**config.mk**
```make
export PLATFORM = asap7
export DESIGN_NAME = alu_arbiter
export DESIGN_NICKNAME = d
export VERILOG_FILES = /design/src/rtl/alu_arb_pkg.sv /design/src/rtl/alu64bit.sv /design/src/rtl/rr_arbiter.sv /design/src/rtl/alu_arbiter.sv
export SDC_FILE = /design/constraint.sdc
export NUM_CORES = 1
export LEC_CHECK = 0
export BUFFER_PORTS_ARGS = -buffer_cell BUFx4_ASAP7_75t_R
export CORE_MARGIN = 1.2
export CORE_UTILIZATION = 40
export CORNER = TC
export DETAILED_ROUTE_END_ITERATION = 10
export GPL_TIMING_DRIVEN = 0
export SKIP_CTS_REPAIR_TIMING = 1
export SYNTH_ARGS = -nofsm -noshare
export SYNTH_HDL_FRONTEND = slang
export SYNTH_HIERARCHICAL = 1
export SYNTH_MINIMUM_KEEP_SIZE = 0
export SYNTH_SLANG_ARGS = --single-unit
export TNS_END_PERCENT = 5
```
**constraint.sdc**
```tcl
# times in ps, capacitances in fF
create_clock -name clk -period 860 [get_ports clk]
set_input_delay 86 -clock clk [delete_from_list [all_inputs] [get_ports clk]]
set_output_delay 86 -clock clk [all_outputs]
set_load 1 [all_outputs]
```
**src/rtl/alu_arb_pkg.sv**
```systemverilog
// Shared definitions for the ALU arbiter slice.
//   - arb_state_e : arbiter FSM states (IDLE, EXEC, RESP)
//   - ALU_W/OP_W  : ALU datapath and opcode widths
//   - ALU_OP_*    : opcode encoding understood by alu64bit
package alu_arb_pkg;

    localparam int ALU_W = 64;
    localparam int OP_W  = 2;

    localparam logic [OP_W-1:0] ALU_OP_ADD = 2'b00;  // s = a + b + cin
    localparam logic [OP_W-1:0] ALU_OP_SUB = 2'b01;  // s = a + ~b + cin (cin=1 for a-b)
    localparam logic [OP_W-1:0] ALU_OP_AND = 2'b10;  // s = a & b, cout = 0
    localparam logic [OP_W-1:0] ALU_OP_XOR = 2'b11;  // s = a ^ b, cout = 0

    typedef enum logic [1:0] {
        IDLE = 2'b00,
        EXEC = 2'b01,
        RESP = 2'b10
    } arb_state_e;

endpackage

```
**src/rtl/alu64bit.sv**
```systemverilog
// 64-bit combinational ALU shared by the arbiter clients.
// Ports:
//   a, b  : operands
//   cin   : carry in (used by ADD/SUB)
//   op    : operation, see ALU_OP_* in alu_arb_pkg
//   s     : result
//   cout  : carry out (ADD/SUB only, 0 for logic ops)
module alu64bit (
    input  logic [63:0] a,
    input  logic [63:0] b,
    input  logic        cin,
    input  logic [1:0]  op,
    output logic [63:0] s,
    output logic        cout
);

    logic [64:0] sum_s;
    logic [63:0] b_eff_s;

    // Operand b is inverted for subtraction so both arithmetic ops share one adder.
    always_comb begin
        b_eff_s = (op == 2'b01) ? ~b : b;
        sum_s   = {1'b0, a} + {1'b0, b_eff_s} + {64'd0, cin};
    end

    // Result select.
    always_comb begin
        s    = 64'd0;
        cout = 1'b0;
        case (op)
            2'b00, 2'b01: begin
                s    = sum_s[63:0];
                cout = sum_s[64];
            end
            2'b10: begin
                s    = a & b;
                cout = 1'b0;
            end
            2'b11: begin
                s    = a ^ b;
                cout = 1'b0;
            end
            default: begin
                s    = 64'd0;
                cout = 1'b0;
            end
        endcase
    end

endmodule

```
**src/rtl/rr_arbiter.sv**
```systemverilog
// Combinational N-way round-robin picker.
// Ports:
//   req   : request vector
//   ptr   : index with highest priority this round
//   mask  : eligibility mask (all ones when no lock is active)
//   grant : one-hot grant, zero when nothing is eligible
//   idx   : binary index of the granted requester (0 when none)
//   any   : at least one eligible request
module rr_arbiter #(
    parameter int N    = 2,
    parameter int ID_W = $clog2(N)
) (
    input  logic [N-1:0]    req,
    input  logic [ID_W-1:0] ptr,
    input  logic [N-1:0]    mask,
    output logic [N-1:0]    grant,
    output logic [ID_W-1:0] idx,
    output logic            any
);

    logic [N-1:0] eff_s;
    logic [N-1:0] ge_mask_s;
    logic [N-1:0] cand_hi_s;
    logic [N-1:0] pick_s;

    // Requesters at or above the pointer are preferred; if none of those are
    // eligible the search wraps and the lowest eligible index wins. Isolating
    // the lowest set bit (x & -x) gives the one-hot grant directly.
    always_comb begin
        eff_s = req & mask;
        for (int i = 0; i < N; i++) begin
            ge_mask_s[i] = (ID_W'(i) >= ptr);
        end
        cand_hi_s = eff_s & ge_mask_s;
        pick_s    = (cand_hi_s != {N{1'b0}}) ? cand_hi_s : eff_s;
        grant     = pick_s & (~pick_s + N'(1));
        any       = (eff_s != {N{1'b0}});
    end

    // One-hot to binary conversion of the grant.
    always_comb begin
        idx = {ID_W{1'b0}};
        for (int i = 0; i < N; i++) begin
            idx = idx | ({ID_W{grant[i]}} & ID_W'(i));
        end
    end

endmodule

```
**src/rtl/alu_arbiter.sv**
```systemverilog
// Round-robin arbiter sharing one alu64bit between N_REQ requesters.
// One operation in flight: IDLE (arbitrate/accept) -> EXEC (ALU runs on the
// operand registers) -> RESP (hold result until rsp_ready).
// Optional feature macro: ALU_ARB_CHAIN_EN adds req_chain, a lock that keeps
// the grant with one requester and feeds its stored carry into the next op.
// Ports:
//   clk, rst_n            : clock, asynchronous active-low reset
//   req_valid/req_ready   : per-requester request handshake (ready one-hot)
//   req_a, req_b          : packed 64-bit operands, requester i at [64i+63:64i]
//   req_cin, req_op       : carry in, packed 2-bit opcode
//   req_chain             : chain request (ALU_ARB_CHAIN_EN only)
//   rsp_valid/rsp_ready   : shared response handshake
//   rsp_id, rsp_s, rsp_cout : owner index, ALU result, carry out
module alu_arbiter
    import alu_arb_pkg::*;
#(
    parameter int N_REQ = 2
) (
    input  logic                       clk,
    input  logic                       rst_n,
    input  logic [N_REQ-1:0]           req_valid,
    output logic [N_REQ-1:0]           req_ready,
    input  logic [N_REQ*ALU_W-1:0]     req_a,
    input  logic [N_REQ*ALU_W-1:0]     req_b,
    input  logic [N_REQ-1:0]           req_cin,
    input  logic [N_REQ*OP_W-1:0]      req_op,
`ifdef ALU_ARB_CHAIN_EN
    input  logic [N_REQ-1:0]           req_chain,
`endif
    output logic                       rsp_valid,
    input  logic                       rsp_ready,
    output logic [$clog2(N_REQ)-1:0]   rsp_id,
    output logic [ALU_W-1:0]           rsp_s,
    output logic                       rsp_cout
);

    localparam int ID_W = $clog2(N_REQ);

    arb_state_e        state_r, state_s;
    logic [ID_W-1:0]   rr_ptr_r;
    logic [ID_W-1:0]   win_idx_s;
    logic [N_REQ-1:0]  grant_s;
    logic [N_REQ-1:0]  lock_mask_s;
    logic              any_s;
    logic              handshake_s;

    logic [ALU_W-1:0]  a_sel_s, b_sel_s;
    logic [OP_W-1:0]   op_sel_s;
    logic              raw_cin_s, cin_sel_s;

    logic [ALU_W-1:0]  a_r, b_r;
    logic [OP_W-1:0]   op_r;
    logic              cin_r;
    logic [ID_W-1:0]   id_r;

    logic [ALU_W-1:0]  rsp_s_r;
    logic              rsp_cout_r;
    logic [ID_W-1:0]   rsp_id_r;

    logic [ALU_W-1:0]  alu_s_s;
    logic              alu_cout_s;

`ifdef ALU_ARB_CHAIN_EN
    logic              lock_r;
    logic [ID_W-1:0]   lock_id_r;
    logic              carry_r;
    logic              chain_sel_s;
`endif

    // Pointer advance with explicit wrap so non-power-of-two N_REQ works.
    function automatic logic [ID_W-1:0] ptr_next(input logic [ID_W-1:0] p);
        if (p == ID_W'(N_REQ - 1)) begin
            ptr_next = {ID_W{1'b0}};
        end else begin
            ptr_next = p + ID_W'(1);
        end
    endfunction

`ifdef ALU_ARB_CHAIN_EN
    // While locked, only the lock owner is eligible for a grant.
    always_comb begin
        for (int i = 0; i < N_REQ; i++) begin
            lock_mask_s[i] = !lock_r || (lock_id_r == ID_W'(i));
        end
    end
`else
    // Without chaining every requester is always eligible.
    always_comb begin
        lock_mask_s = {N_REQ{1'b1}};
    end
`endif

    rr_arbiter #(
        .N    (N_REQ),
        .ID_W (ID_W)
    ) u_rr_arbiter (
        .req   (req_valid),
        .ptr   (rr_ptr_r),
        .mask  (lock_mask_s),
        .grant (grant_s),
        .idx   (win_idx_s),
        .any   (any_s)
    );

    // Ready is only offered in IDLE; gating with rst_n keeps it low during reset.
    always_comb begin
        req_ready   = grant_s & {N_REQ{(state_r == IDLE) && rst_n}};
        handshake_s = (state_r == IDLE) && any_s;
    end

    // AND-OR mux of the winner's payload using the one-hot grant.
    always_comb begin
        a_sel_s   = {ALU_W{1'b0}};
        b_sel_s   = {ALU_W{1'b0}};
        op_sel_s  = {OP_W{1'b0}};
        raw_cin_s = 1'b0;
        for (int i = 0; i < N_REQ; i++) begin
            a_sel_s   = a_sel_s  | ({ALU_W{grant_s[i]}} & req_a[i*ALU_W +: ALU_W]);
            b_sel_s   = b_sel_s  | ({ALU_W{grant_s[i]}} & req_b[i*ALU_W +: ALU_W]);
            op_sel_s  = op_sel_s | ({OP_W{grant_s[i]}}  & req_op[i*OP_W +: OP_W]);
            raw_cin_s = raw_cin_s | (grant_s[i] & req_cin[i]);
        end
    end

`ifdef ALU_ARB_CHAIN_EN
    // A locked requester continues its chain with the stored carry.
    always_comb begin
        chain_sel_s = |(grant_s & req_chain);
        cin_sel_s   = lock_r ? carry_r : raw_cin_s;
    end
`else
    // Carry in comes straight from the granted requester.
    always_comb begin
        cin_sel_s = raw_cin_s;
    end
`endif

    alu64bit u_alu (
        .a    (a_r),
        .b    (b_r),
        .cin  (cin_r),
        .op   (op_r),
        .s    (alu_s_s),
        .cout (alu_cout_s)
    );

    // FSM next-state logic.
    always_comb begin
        state_s = state_r;
        case (state_r)
            IDLE:    state_s = handshake_s ? EXEC : IDLE;
            EXEC:    state_s = RESP;
            RESP:    state_s = rsp_ready ? IDLE : RESP;
            default: state_s = IDLE;
        endcase
    end

    // FSM state register.
    always_ff @(posedge clk or negedge rst_n) begin
        if (!rst_n) begin
            state_r <= IDLE;
        end else begin
            state_r <= state_s;
        end
    end

    // Operand capture, result registers and round-robin pointer.
    always_ff @(posedge clk or negedge rst_n) begin
        if (!rst_n) begin
            a_r        <= {ALU_W{1'b0}};
            b_r        <= {ALU_W{1'b0}};
            op_r       <= {OP_W{1'b0}};
            cin_r      <= 1'b0;
            id_r       <= {ID_W{1'b0}};
            rsp_s_r    <= {ALU_W{1'b0}};
            rsp_cout_r <= 1'b0;
            rsp_id_r   <= {ID_W{1'b0}};
            rr_ptr_r   <= {ID_W{1'b0}};
        end else begin
            if (handshake_s) begin
                a_r   <= a_sel_s;
                b_r   <= b_sel_s;
                op_r  <= op_sel_s;
                cin_r <= cin_sel_s;
                id_r  <= win_idx_s;
            end
            if (state_r == EXEC) begin
                rsp_s_r    <= alu_s_s;
                rsp_cout_r <= alu_cout_s;
                rsp_id_r   <= id_r;
            end
            if ((state_r == RESP) && rsp_ready) begin
                rr_ptr_r <= ptr_next(rsp_id_r);
            end
        end
    end

`ifdef ALU_ARB_CHAIN_EN
    // Lock follows the chain bit of each accepted op; a chain=0 op releases it.
    // Arbitration only happens in IDLE, so releasing at accept is equivalent
    // to releasing after that op completes.
    always_ff @(posedge clk or negedge rst_n) begin
        if (!rst_n) begin
            lock_r    <= 1'b0;
            lock_id_r <= {ID_W{1'b0}};
            carry_r   <= 1'b0;
        end else begin
            if (handshake_s) begin
                lock_r    <= chain_sel_s;
                lock_id_r <= win_idx_s;
            end
            if (state_r == EXEC) begin
                carry_r <= alu_cout_s;
            end
        end
    end
`endif

    // Response outputs come straight from registers.
    always_comb begin
        rsp_valid = (state_r == RESP);
        rsp_s     = rsp_s_r;
        rsp_cout  = rsp_cout_r;
        rsp_id    = rsp_id_r;
    end

endmodule

```
### Word-level counts from Yosys, hierarchy flattened

Index checks and enable logic that the tools add are counted.

* logic and storage cells: 56
* input port bits: 267
* output and inout bits: 69
* bits in registers: 201

* $lt $le $gt $ge: 1
* reduce and logical (&&, ||, !) cells: 9
* add/sub/neg operators: 4
* bitwise operators: 19
* mux-type cells: 8
* eq/ne operators: 5

Operators with widths (number)
* 64-bit bitwise AND: 5
* 64-bit one-hot mux with 3 select lines: 1
* 64-bit bitwise OR: 2
* 64-bit by 64-bit adder with 65-bit output: 1
* 65-bit by 1-bit adder with 65-bit output: 1
* 64-bit two-way mux: 1
* 64-bit inverter: 1
* 64-bit XOR: 1
* 2-bit bitwise AND: 5
* 2-bit == test, second input constant: 3
* 2-bit one-hot mux with 3 select lines: 1
* 2-bit by 1-bit == test with 1-bit output, second input constant: 2
* 2-bit logical NOT: 2
* 2-bit two-way mux: 2
* 2-bit nonzero test: 2
* 2-bit OR reduction: 2
* 1-bit logical AND: 3
* 2-bit by 1-bit adder with 2-bit output, second input constant: 1
* 1-bit bitwise AND: 2
* 1-bit two-way mux: 2
* 2-bit inverter: 1
* 2-bit bitwise OR: 1
* 1-bit one-hot mux with 2 select lines: 1
* 1-bit adder, second input constant: 1
* other kinds (2): 2

### Logic depth before layout (Yosys ltp)

Gate-level depths: netlist (run 1).

* depth in word-level cells: 9
* mapped depth: 22
* mapped depth without buffers: 17

### Cells and area by module

Netlist (run 1), hierarchy kept.

Modules (own cells, without submodules)
* alu64bit: times used 1, seq. area each 0.000 sq um, cells an instance 1839, area each 196.713 sq um
* alu_arbiter: times used 1, seq. area each 76.195 sq um, cells an instance 888, area each 136.673 sq um
* rr_arbiter: times used 1, seq. area each 0.000 sq um, cells an instance 6, area each 0.642 sq um

### Worst setup path before layout (run 1)

Ideal clock, no wire load.

* kind: register to register
* start point: register op_r[1]
* end point: register rsp_s_r[56] (netlist: rsp_s[56])
* slack: 124.9 ps
* stages on the path, launching flop included: 22
* library setup time: 8.5 ps
* required time: 851.5 ps
* path buffers: 4
* period minus slack after synthesis: 735.1 ps
* data arrival time: 726.6 ps
* path through: DFFASRHQNx1 -> INVx1 -> BUFx6f -> INVx4 -> AND2x2 -> BUFx2 -> BUFx2 -> BUFx2 -> XNOR2x2 -> FAx1 -> FAx1 -> OR5x2 -> AO221x1 -> AO211x2 -> NAND2x2 -> AOI221x1 -> OAI21x1 -> AO211x2 -> XNOR2x2 -> AO222x2 -> AND3x1 -> AO21x1

* longest elaborated chain between the ends: 5
* elaborated cells on any way between the ends: 9
* classes of those cells: add/sub (2); eq/ne (3); mux (2); reduce/logical (2)

RTL lines
* start: declaration: RTL line alu_arbiter.sv:52 `logic [OP_W-1:0] op_r;`
* start signal: assignment: RTL line alu_arbiter.sv:172 `op_r <= {OP_W{1'b0}};`
* start signal: assignment: RTL line alu_arbiter.sv:183 `op_r <= op_sel_s;`
* 2-bit by 1-bit == test with 1-bit output: RTL line alu64bit.sv:22, alu64bit.sv:30
* 64-bit two-way mux: RTL line alu64bit.sv:22 `b_eff_s = (op == 2'b01) ? ~b : b;`
* 64-bit by 64-bit adder with 65-bit output: RTL line alu64bit.sv:23 `sum_s = {1'b0, a} + {1'b0, b_eff_s} + {64'd0, cin};`
* 65-bit by 1-bit adder with 65-bit output: RTL line alu64bit.sv:23
* 64-bit one-hot mux with 3 select lines (*): RTL line alu64bit.sv:30 `case (op)`
* net alu_s_s[56]: RTL line alu_arbiter.sv:60 `logic [ALU_W-1:0] alu_s_s;`
* end signal: assignment: RTL line alu_arbiter.sv:175 `rsp_s_r <= {ALU_W{1'b0}};`
* end signal: assignment: RTL line alu_arbiter.sv:188 `rsp_s_r <= alu_s_s;`
* end: declaration: RTL line alu_arbiter.sv:56 `logic [ALU_W-1:0] rsp_s_r;`

The timed path passes the listed nets; every way through them passes the cells marked *.
A chain may end at the register's enable or synchronous reset.

### Worst setup path in the final report (run 1)

* start point: register op_r[1]
* end point: register rsp_s_r[44] (netlist: rsp_s[44])

Same word-level chain as after synthesis.

==> results_dict.tcl, run 1 <==
set metrics [dict create \
    detailedRoute.firstIterationViolations 1072 \
    maxCapViolations 0 \
    yosys_warnings 34 \
    ys_async_sr_fraction_pct 100 \
    worst_path_required_time_ps 926 \
    syn-mean-instance-area_um2 0.122 \
    root_buffer "BUFx8" \
    clk_latency_ps 88 \
    synth.yosys.seq_area_share_pct 22.8 \
    num_io_pins 336 \
    chipHeight_um 31.3 \
    global_route_wire_length_before_repair_um 16600 \
    min_period_ps 849 \
    antenna_violating_nets_post_route 0 \
    grtUsageTotal_pct 14.1 \
    period_share_pct 98.7 \
    most-common-layout-cells "INVx1 (354), BUFx4 (334), AO21x1 (273)" \
    timing.final.max_slew_violations 0 \
    area_growth_syn_to_layout_pct 17.3 \
    route.m4.wl_um 1640 \
    rows 106 \
    dr_wl_m3_um 5400 \
    first_pass_detailed_route_iteration_total 4 \
    worstSetupEndpointType "register" \
    post_drt_wl_per_cell_um 3.35 \
    floorplan.die.width_um 31.3 \
    cts_num_sinks 201 \
    maximum_number_of_pins_on_one_net_before_global_route_repair 72 \
    hold_violations 0 \
    htree_num_levels 1 \
    worstSetupPathType "register to register" \
    viasPerCell 8.63 \
    status "finished clean" \
    cts_buffers 14 \
    layout_commonest_cell "INVx1" \
    crit_path_max_fanout 10 \
    clk_pin_slew_ps 15 \
    rsz0062_at_grt "no" \
    finish.net_count 3565 \
    final.setup.tns_ps 0 \
    detailed_placer_s_ending_hpwl_um 9410 \
    dpl_cell_area_um2 386 \
    global_route.overflow_total 0 \
    timing.max_slew.rel_slack_pct 35.9 \
    detail_route.drc_violations 0 \
    via_count 30800 \
    dieArea_um2 980 \
    clockBufferDepth 3 \
    timing.critical_path.from_type "register" \
    m2_length_um 4440 \
    synth_seq_cells 201 \
    worstHoldPathType "input port to async pin" \
    port_buffers 335 \
    num_antenna_cells 0 \
    least_margin_pin_slew_ps 205 \
    number_of_global_route_vias_before_repair 26500 \
    worst-endpoint-arrival_ps 915 \
    yosys_most_used_dff "DFFASRHQNx1" \
    timing.final.setup_violations 0 \
    postSynthCellCount 2733 \
    skew_ps 7.64 \
    synthDistinctLibCells 53 \
    drive_above_1_share_pct 41.5 \
    gpl.final_weighted_congestion 0.646 \
    detail_route.wirelength_um 11900 \
    tritoncts "built" \
    core_area_um2 825 \
    netlist_area_um2 334 \
    final.fill_count 4367 \
    post-route-cell-area_um2 392 \
    initial_core_utilization_pct 40.5 \
    fmax_ghz 1.18 \
]
## worst max-delay path: stages, from the launching register on
cell         delay, ps
DFFASRHQNx1         55
INVx1               15
BUFx6f              25
INVx4               14
AND2x2              25
BUFx2               42
BUFx2               54
BUFx3               46
XNOR2x2             43
FAx1                38
FAx1                41
OR5x2               69
AO221x1             44
AO211x2             34
NAND2x2             22
AO21x2              38
AO221x1             34
BUFx6f              24
OR2x4               29
AND4x1              30
AO221x1             31
AND3x1              31
AO21x1              17
## metrics by stage
step	hold slack, ps	setup slack [ps]	std cells	utilization (%)
floorplan	59.3	125	2938	-
global placement	62.7	-6.52	3539	46.6
detailed placement	63.2	-8.37	3541	46.8
CTS	6.32	-17.4	3564	47.4
global route	4.04	5.48	3569	47.5
finish	8.41	10.8	3569	47.5
## per-layer routing
| layer | GRT usage, % | vias to the layer above | part of all wire (%) |
|---|---|---|---|
| M1 | - | 10700 | - |
| M2 | 33.5 | 17000 | 37 |
| M3 | 27.0 | 2656 | 45 |
| M4 | 5.14 | 367 | 14 |
| M5 | 3.21 | 10 | 3.8 |
| M6 | 0 | 0 | 0.067 |
| M7 | 0 | - | 0 |
## sequential cells by signal, summed over array words and instances, names as in the netlist
register and count:
a_r 64, b_r 64, cin_r 1, id_r 1, op_r 2, rr_ptr_r 1
rsp_cout 1, rsp_id 1, rsp_s 64, state_r 2
## cell usage after synthesis (3+ instances only)
cell | n | area share (%)
INVx1 | 354 | 4.6
AO21x1 | 273 | 7.1
DFFASRHQNx1 | 201 | 23
AO221x1 | 198 | 8.6
OA21x2 | 194 | 5.9
BUFx2 | 189 | 4.1
AND3x1 | 148 | 3.9
NAND2x1 | 133 | 3.5
XNOR2x2 | 126 | 6.0
OA211x2 | 120 | 4.2
AND2x2 | 115 | 3.0
OR3x1 | 80 | 2.1
OAI21x1 | 60 | 2.1
XOR2x2 | 52 | 2.5
NOR2x1 | 50 | 1.3
OR2x2 | 50 | 1.3
AND4x1 | 36 | 1.1
OR4x1 | 34 | 1.0
AOI21x1 | 33 | 1.2
AO32x1 | 31 | 1.1
BUFx3 | 31 | 0.81
OA31x2 | 29 | 1.9
AO211x2 | 25 | 1.7
AOI211x1 | 20 | 1.0
OAI22x1 | 19 | 0.83
BUFx6f | 15 | 0.65
MAJx2 | 15 | 0.59
AO22x1 | 13 | 0.51
AO222x2 | 10 | 0.52
NAND3x1 | 10 | 0.48
AOI22x1 | 9 | 0.39
AO31x2 | 8 | 0.56
AOI221x1 | 8 | 0.49
NOR3x1 | 6 | 0.29
BUFx8 | 5 | 0.26
XNOR2x1 | 5 | 0.26
BUFx4f | 3 | 0.10
NAND2x2 | 3 | 0.13
## final timing paths
kind	start	end	slack, ps	depth (start not counted)
min	rst_n	rsp_s[5]	8	1
min reg2reg	rsp_id	rsp_id	64	1
min in group clk	rsp_ready	state_r[1]	30	3
max in group asynchronous	rst_n	b_r[44]	708	2
max reg2reg	op_r[1]	rsp_s[44]	11	22
max	op_r[1]	rsp_s[44]	11	22
## logic make-up (layout without fill, tap and decap cells)
kind of cell             count (synthesis)  in the layout  synth area share, %
AO/OA/AOI/OAI                         1055           1055                 38.4
XOR/XNOR                               183            183                 8.81
adder cells (fa/ha/maj)                 17             17                0.711
buffers and inverters                  602            967                 10.7
flip-flops                             201            201                 22.8
other                                    1            206               0.0131
AND/OR/NAND/NOR                        674            674                 18.5
## final cells by class
class                      instances  area [um2]  share of cell area [%]
buffer                           244        20.0                    5.11
clock buffer                      20        5.10                    1.30
clock inverter                     3       0.248                  0.0633
inverter                         358        15.8                    4.03
multi-input combinational       1929         222                    56.7
sequential                       201        76.2                    19.5
tap                              266        7.76                    1.98
tie                              206        9.01                    2.30
timing repair buffer             342        35.6                    9.09
Power of run 1 is not shown: default switching activity piles up to over one toggle a cycle in this logic, so the estimate is an artifact.
==> run 2, diff against run 1 <==
--- a/config.mk
+++ b/config.mk
@@ -7,10 +7,11 @@
 export LEC_CHECK = 0
 export BUFFER_PORTS_ARGS = -buffer_cell BUFx4_ASAP7_75t_R
 export CORE_MARGIN = 1.2
-export CORE_UTILIZATION = 40
+export CORE_UTILIZATION = 52
 export CORNER = TC
 export DETAILED_ROUTE_END_ITERATION = 10
 export GPL_TIMING_DRIVEN = 0
+export PLACE_DENSITY = 0.74
 export SKIP_CTS_REPAIR_TIMING = 1
 export SYNTH_ARGS = -nofsm -noshare
 export SYNTH_HDL_FRONTEND = slang
==> results_dict.tcl, run 2 (synthesis gave the netlist of run 1 again) <==
set metrics [dict create \
    timing.final.max_slew_violations 0 \
    timing.max_slew.rel_slack_pct 46.2 \
    viasPerCell 8.66 \
    clk_pin_slew_ps 16 \
    initial_core_utilization_pct 52.6 \
    port_buffers 335 \
    worstSetupPathType "register to register" \
    hold_violations 0 \
    number_of_global_route_vias_before_repair 26800 \
    rsz0062_at_grt "no" \
    worst_slack_ps 7.95 \
    via_count 30600 \
    cts_buffers 13 \
    worstHoldPathType "input port to async pin" \
    global_route.overflow_total 0 \
    worst_path_largest_cell_delay_ps 72 \
    drive_above_1_share_pct 41.5 \
    clockBufferDepth 3 \
    route.m4.wl_um 1810 \
    floorplan.die.width_um 27.7 \
    regToRegStartpoint "op_r[1]" \
    grtUsageTotal_pct 16.5 \
    min_period_ps 852 \
    pre_cts_ws_ps 1.04 \
    cp_cell_sequence "INVx1 -> BUFx6f -> INVx4 -> AND2x2 -> BUFx2 -> BUFx2 -> BUFx3 -> XNOR2x2 -> FAx1 -> FAx1 -> OR5x2 -> AO221x1 -> AO211x2 -> NAND2x2 -> AO21x2 -> AO221x1 -> BUFx6f -> OR2x4 -> AND4x1 -> AO221x1 -> AND3x1 -> AO21x1" \
    path_depth 22 \
    crit_path_max_fanout 10 \
    htree_num_levels 1 \
    post_drt_wl_per_cell_um 3.12 \
    maximum_number_of_pins_on_one_net_before_global_route_repair 75 \
    cp.buffers_inverters 7 \
    skew_ps 6.98 \
    worst_setup_path_endpoint "rsp_s[44]" \
    antenna_violating_nets_post_route 0 \
    dr_wl_m3_um 5050 \
    chipHeight_um 27.7 \
    tritoncts "built" \
    dieArea_um2 770 \
    rows 93 \
    final.fill_count 3497 \
    least_margin_pin_slew_ps 172 \
    cp_top_family "buffers and inverters" \
    num_io_pins 336 \
    period_share_pct 99.1 \
    core_area_um2 635 \
    area_growth_syn_to_layout_pct 16.7 \
    gpl.final_weighted_congestion 0.683 \
    m2_length_um 3670 \
    status "finished clean" \
    detail_route.wirelength_um 11000 \
    rr_worst_depth 22 \
    timing.critical_path.mode_cell "AO221x1" \
    worst-endpoint-arrival_ps 914 \
    worstSetupStartpoint "op_r[1]" \
    timing.critical_path.from_type "register" \
    fmax_ghz 1.17 \
    detailed_placer_s_ending_hpwl_um 8710 \
    worst_path_required_time_ps 921 \
    root_buffer "BUFx8" \
    maxCapViolations 0 \
    global_route_wire_length_before_repair_um 15700 \
    most-common-layout-cells "INVx1 (354), BUFx4 (334), AO21x1 (273)" \
    finish.net_count 3562 \
    r2r-end "rsp_s[44]" \
    crit_path_top_delay_cell "OR5x2" \
    worstSetupEndpointType "register" \
    r2r_slack_ps 8 \
    detailedRoute.firstIterationViolations 1013 \
    clk_latency_ps 84 \
    timing.final.setup_violations 0 \
    first_pass_detailed_route_iteration_total 6 \
    layout_commonest_cell "INVx1" \
    num_antenna_cells 0 \
    cts_num_sinks 201 \
    detail_route.drc_violations 0 \
]
## run 2: metal layers
layer  GRT usage [%]  part of all wire [%]  vias to the layer above
M1                 -                     -                    10700
M2              38.2                    33                    16300
M3              32.3                    46                     3094
M4              6.05                    16                      412
M5              3.94                   4.3                       10
M6            0.0720                 0.073                        2
M7             0.109                 0.073                        -
## run 2: stage by stage
stage	instance area, um2	util (%)	cells	hold slack, ps	setup TNS, ps
final	390	61.4	3532	9.14	0
after CTS	390	61.4	3529	8.70	-3.45
after global routing	390	61.4	3532	6.12	0
after global placement	384	60.5	3506	62.0	0
after floorplan	343	-	2938	59.3	0
after detailed placement	385	60.7	3508	64.7	0
## run 2: cell type report
class                      count  area (um2)  area share [%]
tie                          206        9.01            2.31
clock buffer                  16        4.29            1.10
clock inverter                 5       0.467           0.120
inverter                     358        15.8            4.05
buffer                       244        20.0            5.14
sequential                   201        76.2            19.5
multi-input combinational   1929         222            56.9
tap                          233        6.79            1.74
timing repair buffer         340        35.4            9.07
## run 2: worst min-delay path by stage
| stage | end | slack [ps] | depth (start not counted) | start |
|---|---|---|---|---|
| after floorplan | rsp_id | 59 | 1 | rsp_id |
| after global placement | rsp_id | 62 | 1 | rsp_id |
| after detailed placement | rsp_id | 65 | 1 | rsp_id |
| after CTS | a_r[11] | 9 | 1 | rst_n |
| after global routing | a_r[11] | 6 | 1 | rst_n |
| final | a_r[11] | 9 | 1 | rst_n |
Power of run 2 is left out for the same reason.
==> run 3, diff against run 2 <==
--- a/config.mk
+++ b/config.mk
@@ -5,8 +5,8 @@
 export SDC_FILE = /design/constraint.sdc
 export NUM_CORES = 1
 export LEC_CHECK = 0
+export ABC_AREA = 1
 export BUFFER_PORTS_ARGS = -buffer_cell BUFx4_ASAP7_75t_R
-export CORE_MARGIN = 1.2
 export CORE_UTILIZATION = 52
 export CORNER = TC
 export DETAILED_ROUTE_END_ITERATION = 10
==> results_dict.tcl, run 3 <==
set metrics [dict create \
    cts_num_sinks 201 \
    yosys_most_used_dff "DFFASRHQNx1" \
    post-route-cell-area_um2 382 \
    clockBufferDepth 3 \
    combinationalPowerShare_pct 77.4 \
    maxCapViolations 0 \
    grt_use_m4_pct 3.43 \
    least_margin_pin_slew_ps 183 \
    detailedRoute.firstIterationViolations 415 \
    synth_top_cells_by_area "DFFASRHQNx1 (23%), OAI21x1 (19%), AOI21x1 (9.6%)" \
    clk_pin_slew_ps 16 \
    gpl.final_weighted_congestion 0.660 \
    grt_util_m3_pct 31.4 \
    finish.net_count 3600 \
    drive_above_1_share_pct 22.2 \
    netlist_area_um2 327 \
    floorplan.die.width_um 27.1 \
    global_route_wire_length_before_repair_um 13500 \
    timing.critical_path.from_type "register" \
    num_io_pins 336 \
    num_antenna_cells 0 \
    post-place-cells 3499 \
    timing.final.setup_violations 0 \
    final.fill_count 3445 \
    area_growth_syn_to_layout_pct 16.8 \
    yosys_warnings 34 \
    m2_resource_use_gr_pct 32.4 \
    initial_core_utilization_pct 52.6 \
    crit_path_max_fanout 10 \
    power.static_leakage_nw 296 \
    busiest_metal_layer_after_global_routing "M2" \
    timing.max_slew.rel_slack_pct 42.8 \
    rsz0062_at_grt "no" \
    net-switching-power_mw 1.77 \
    synth_top_area_share_pct 23.3 \
    viasPerCell 7.53 \
    maximum_number_of_pins_on_one_net_before_global_route_repair 75 \
    htree_num_levels 1 \
    finalNonFillerCells 3522 \
    worstSetupEndpointType "register" \
    detail_route.wirelength_um 8930 \
    irDropWorstVdd_mv 2.71 \
    swShare_pct 54.5 \
    final.setup.tns_ps 0 \
    most-common-layout-cells "OAI21x1 (542), INVx1 (447), BUFx4 (336)" \
    cts_buffers 14 \
    status "finished, violations left" \
    cellPowerDensity_nw_per_um2 8530 \
    post_drt_wl_per_cell_um 2.54 \
    ys_async_sr_fraction_pct 100 \
    design_power_total_mw 3.26 \
    fin_worst_hold_slack_ps -1.37 \
    worstSetupStartpoint "op_r[1]" \
    root_buffer "BUFx8" \
    hold_violations 2 \
    skew_ps 8.35 \
    worstSetupPathType "register to register" \
    min_period_ps 724 \
    core_area_um2 621 \
    dieArea_um2 733 \
    port_buffers 335 \
    failed_checks "hold timing" \
    dpl_cell_area_um2 376 \
    detailed_placer_s_ending_hpwl_um 7530 \
    period_share_pct 84.1 \
    seqPwrFrac_pct 15.6 \
    synth_commonest_cells "OAI21x1 (542), INVx1 (447), NAND2x1 (326)" \
    clk_latency_ps 87 \
    synth.yosys.seq_area_share_pct 23.3 \
    number_of_global_route_vias_before_repair 24800 \
    antenna_violating_nets_post_route 0 \
    worst-endpoint-arrival_ps 787 \
    via_count 26500 \
    global_route.overflow_total 0 \
    synth_seq_cells 201 \
    post-synth-top-count-cell "OAI21x1" \
    syn-mean-instance-area_um2 0.118 \
    fmax_ghz 1.38 \
    worst_path_required_time_ps 924 \
    tritoncts "built" \
    yosysTopAreaCell "DFFASRHQNx1" \
    synthDistinctLibCells 39 \
    worstHoldPathType "input port to async pin" \
    timing.final.max_slew_violations 0 \
    rows 92 \
    first_pass_detailed_route_iteration_total 4 \
    p_int_mw 1.48 \
    regToRegStartpoint "op_r[1]" \
    p_clk_share_pct 7.0 \
    layout_commonest_cell "OAI21x1" \
    grtUsageTotal_pct 14.5 \
    detail_route.drc_violations 0 \
    postSynthCellCount 2774 \
    chipHeight_um 27.1 \
]
-- run 3: changes by cell type after synthesis, sizes merged, moves of 113 or more --
cell / delta
AO21: -233
OA21: -187
OAI21: +482
AO221: -195
NAND2: +196
NOR2: +280
OA211: -120
AOI21: +236
XNOR2: -113
AOI22: +122
AND3: -128
-- run 3: power by group through the flow --
stage,sequential [mW],combinational [mW],clock (mW)
2_1_floorplan,0.504,2.09,0
3_3_place_gp,0.514,2.47,0
3_5_place_dp,0.516,2.50,0
4_1_cts,0.509,2.51,0.230
5_1_grt,0.516,2.62,0.238
6_report,0.509,2.52,0.228
-- run 3: routing by layer --
| layer | wire [um] | up-vias |
|---|---|---|
| M1 | - | 9919 |
| M2 | 3100 | 14500 |
| M3 | 4570 | 1760 |
| M4 | 944 | 293 |
| M5 | 313 | 2 |
| M6 | 0 | 2 |
| M7 | 0 | - |
-- run 3: final timing paths --
kind                               to  slack (ps)  depth (start not counted)
min                           b_r[43]          -1                          1
max reg2reg                 rsp_s[46]         136                         22
max in group asynchronous      b_r[3]         690                          2
max                         rsp_s[46]         136                         22
min reg2reg                 rsp_s[42]          58                          1
min in group clk           state_r[1]          19                          2
-- run 3: layout make-up --
cell class              instances  area [um2]  area share (%)
inverters                     450        19.8            5.18
flip-flops and latches        201        76.2            19.9
well taps                     184        5.37            1.40
repair buffers                337        35.1            9.19
plain buffers                 164        13.9            3.64
multi-input cells            1958         217            56.8
clock buffers                  20        5.07            1.33
clock inverters                 3       0.510           0.134
tie cells                     205        8.97            2.35
-- run 3: kinds of logic (layout without fill, tap and decap cells) --
kind of cell / Yosys count / in the layout / share of synthesized area (%)
AND/OR/NAND/NOR: 796 / 796 / 22.5
adder cells (fa/ha/maj): 51 / 51 / 2.09
flip-flops: 201 / 201 / 23.3
other: 1 / 205 / 0.0134
buffers and inverters: 614 / 974 / 10.3
AO/OA/AOI/OAI: 1010 / 1010 / 36.9
XOR/XNOR: 101 / 101 / 4.98
-- run 3: through the flow --
stage / worst slack [ps] / util, %
floorplan: 260 / -
global placement: 152 / 60.5
detailed placement: 148 / 60.6
CTS: 151 / 61.5
global route: 111 / 61.5
finish: 136 / 61.5
-- run 3: worst max-delay path, cell delays in order, from the launching register on --
cell	delay [ps]
DFFASRHQNx1	57
INVx1	27
BUFx6f	29
INVx5	15
NAND2x2	31
BUFx6f	34
BUFx4f	37
BUFx3	43
XOR2x2	36
FAx1	42
FAx1	52
INVx1	24
NAND3x1	16
OAI21x1	29
AOI21x1	25
NOR2x1	28
NOR2x1	24
OAI21x1	35
AOI21x1	24
AND2x2	27
OAI21x1	17
NOR2x1	17
AOI21x1	15
Note: power is estimated with default switching activity, not from simulation.
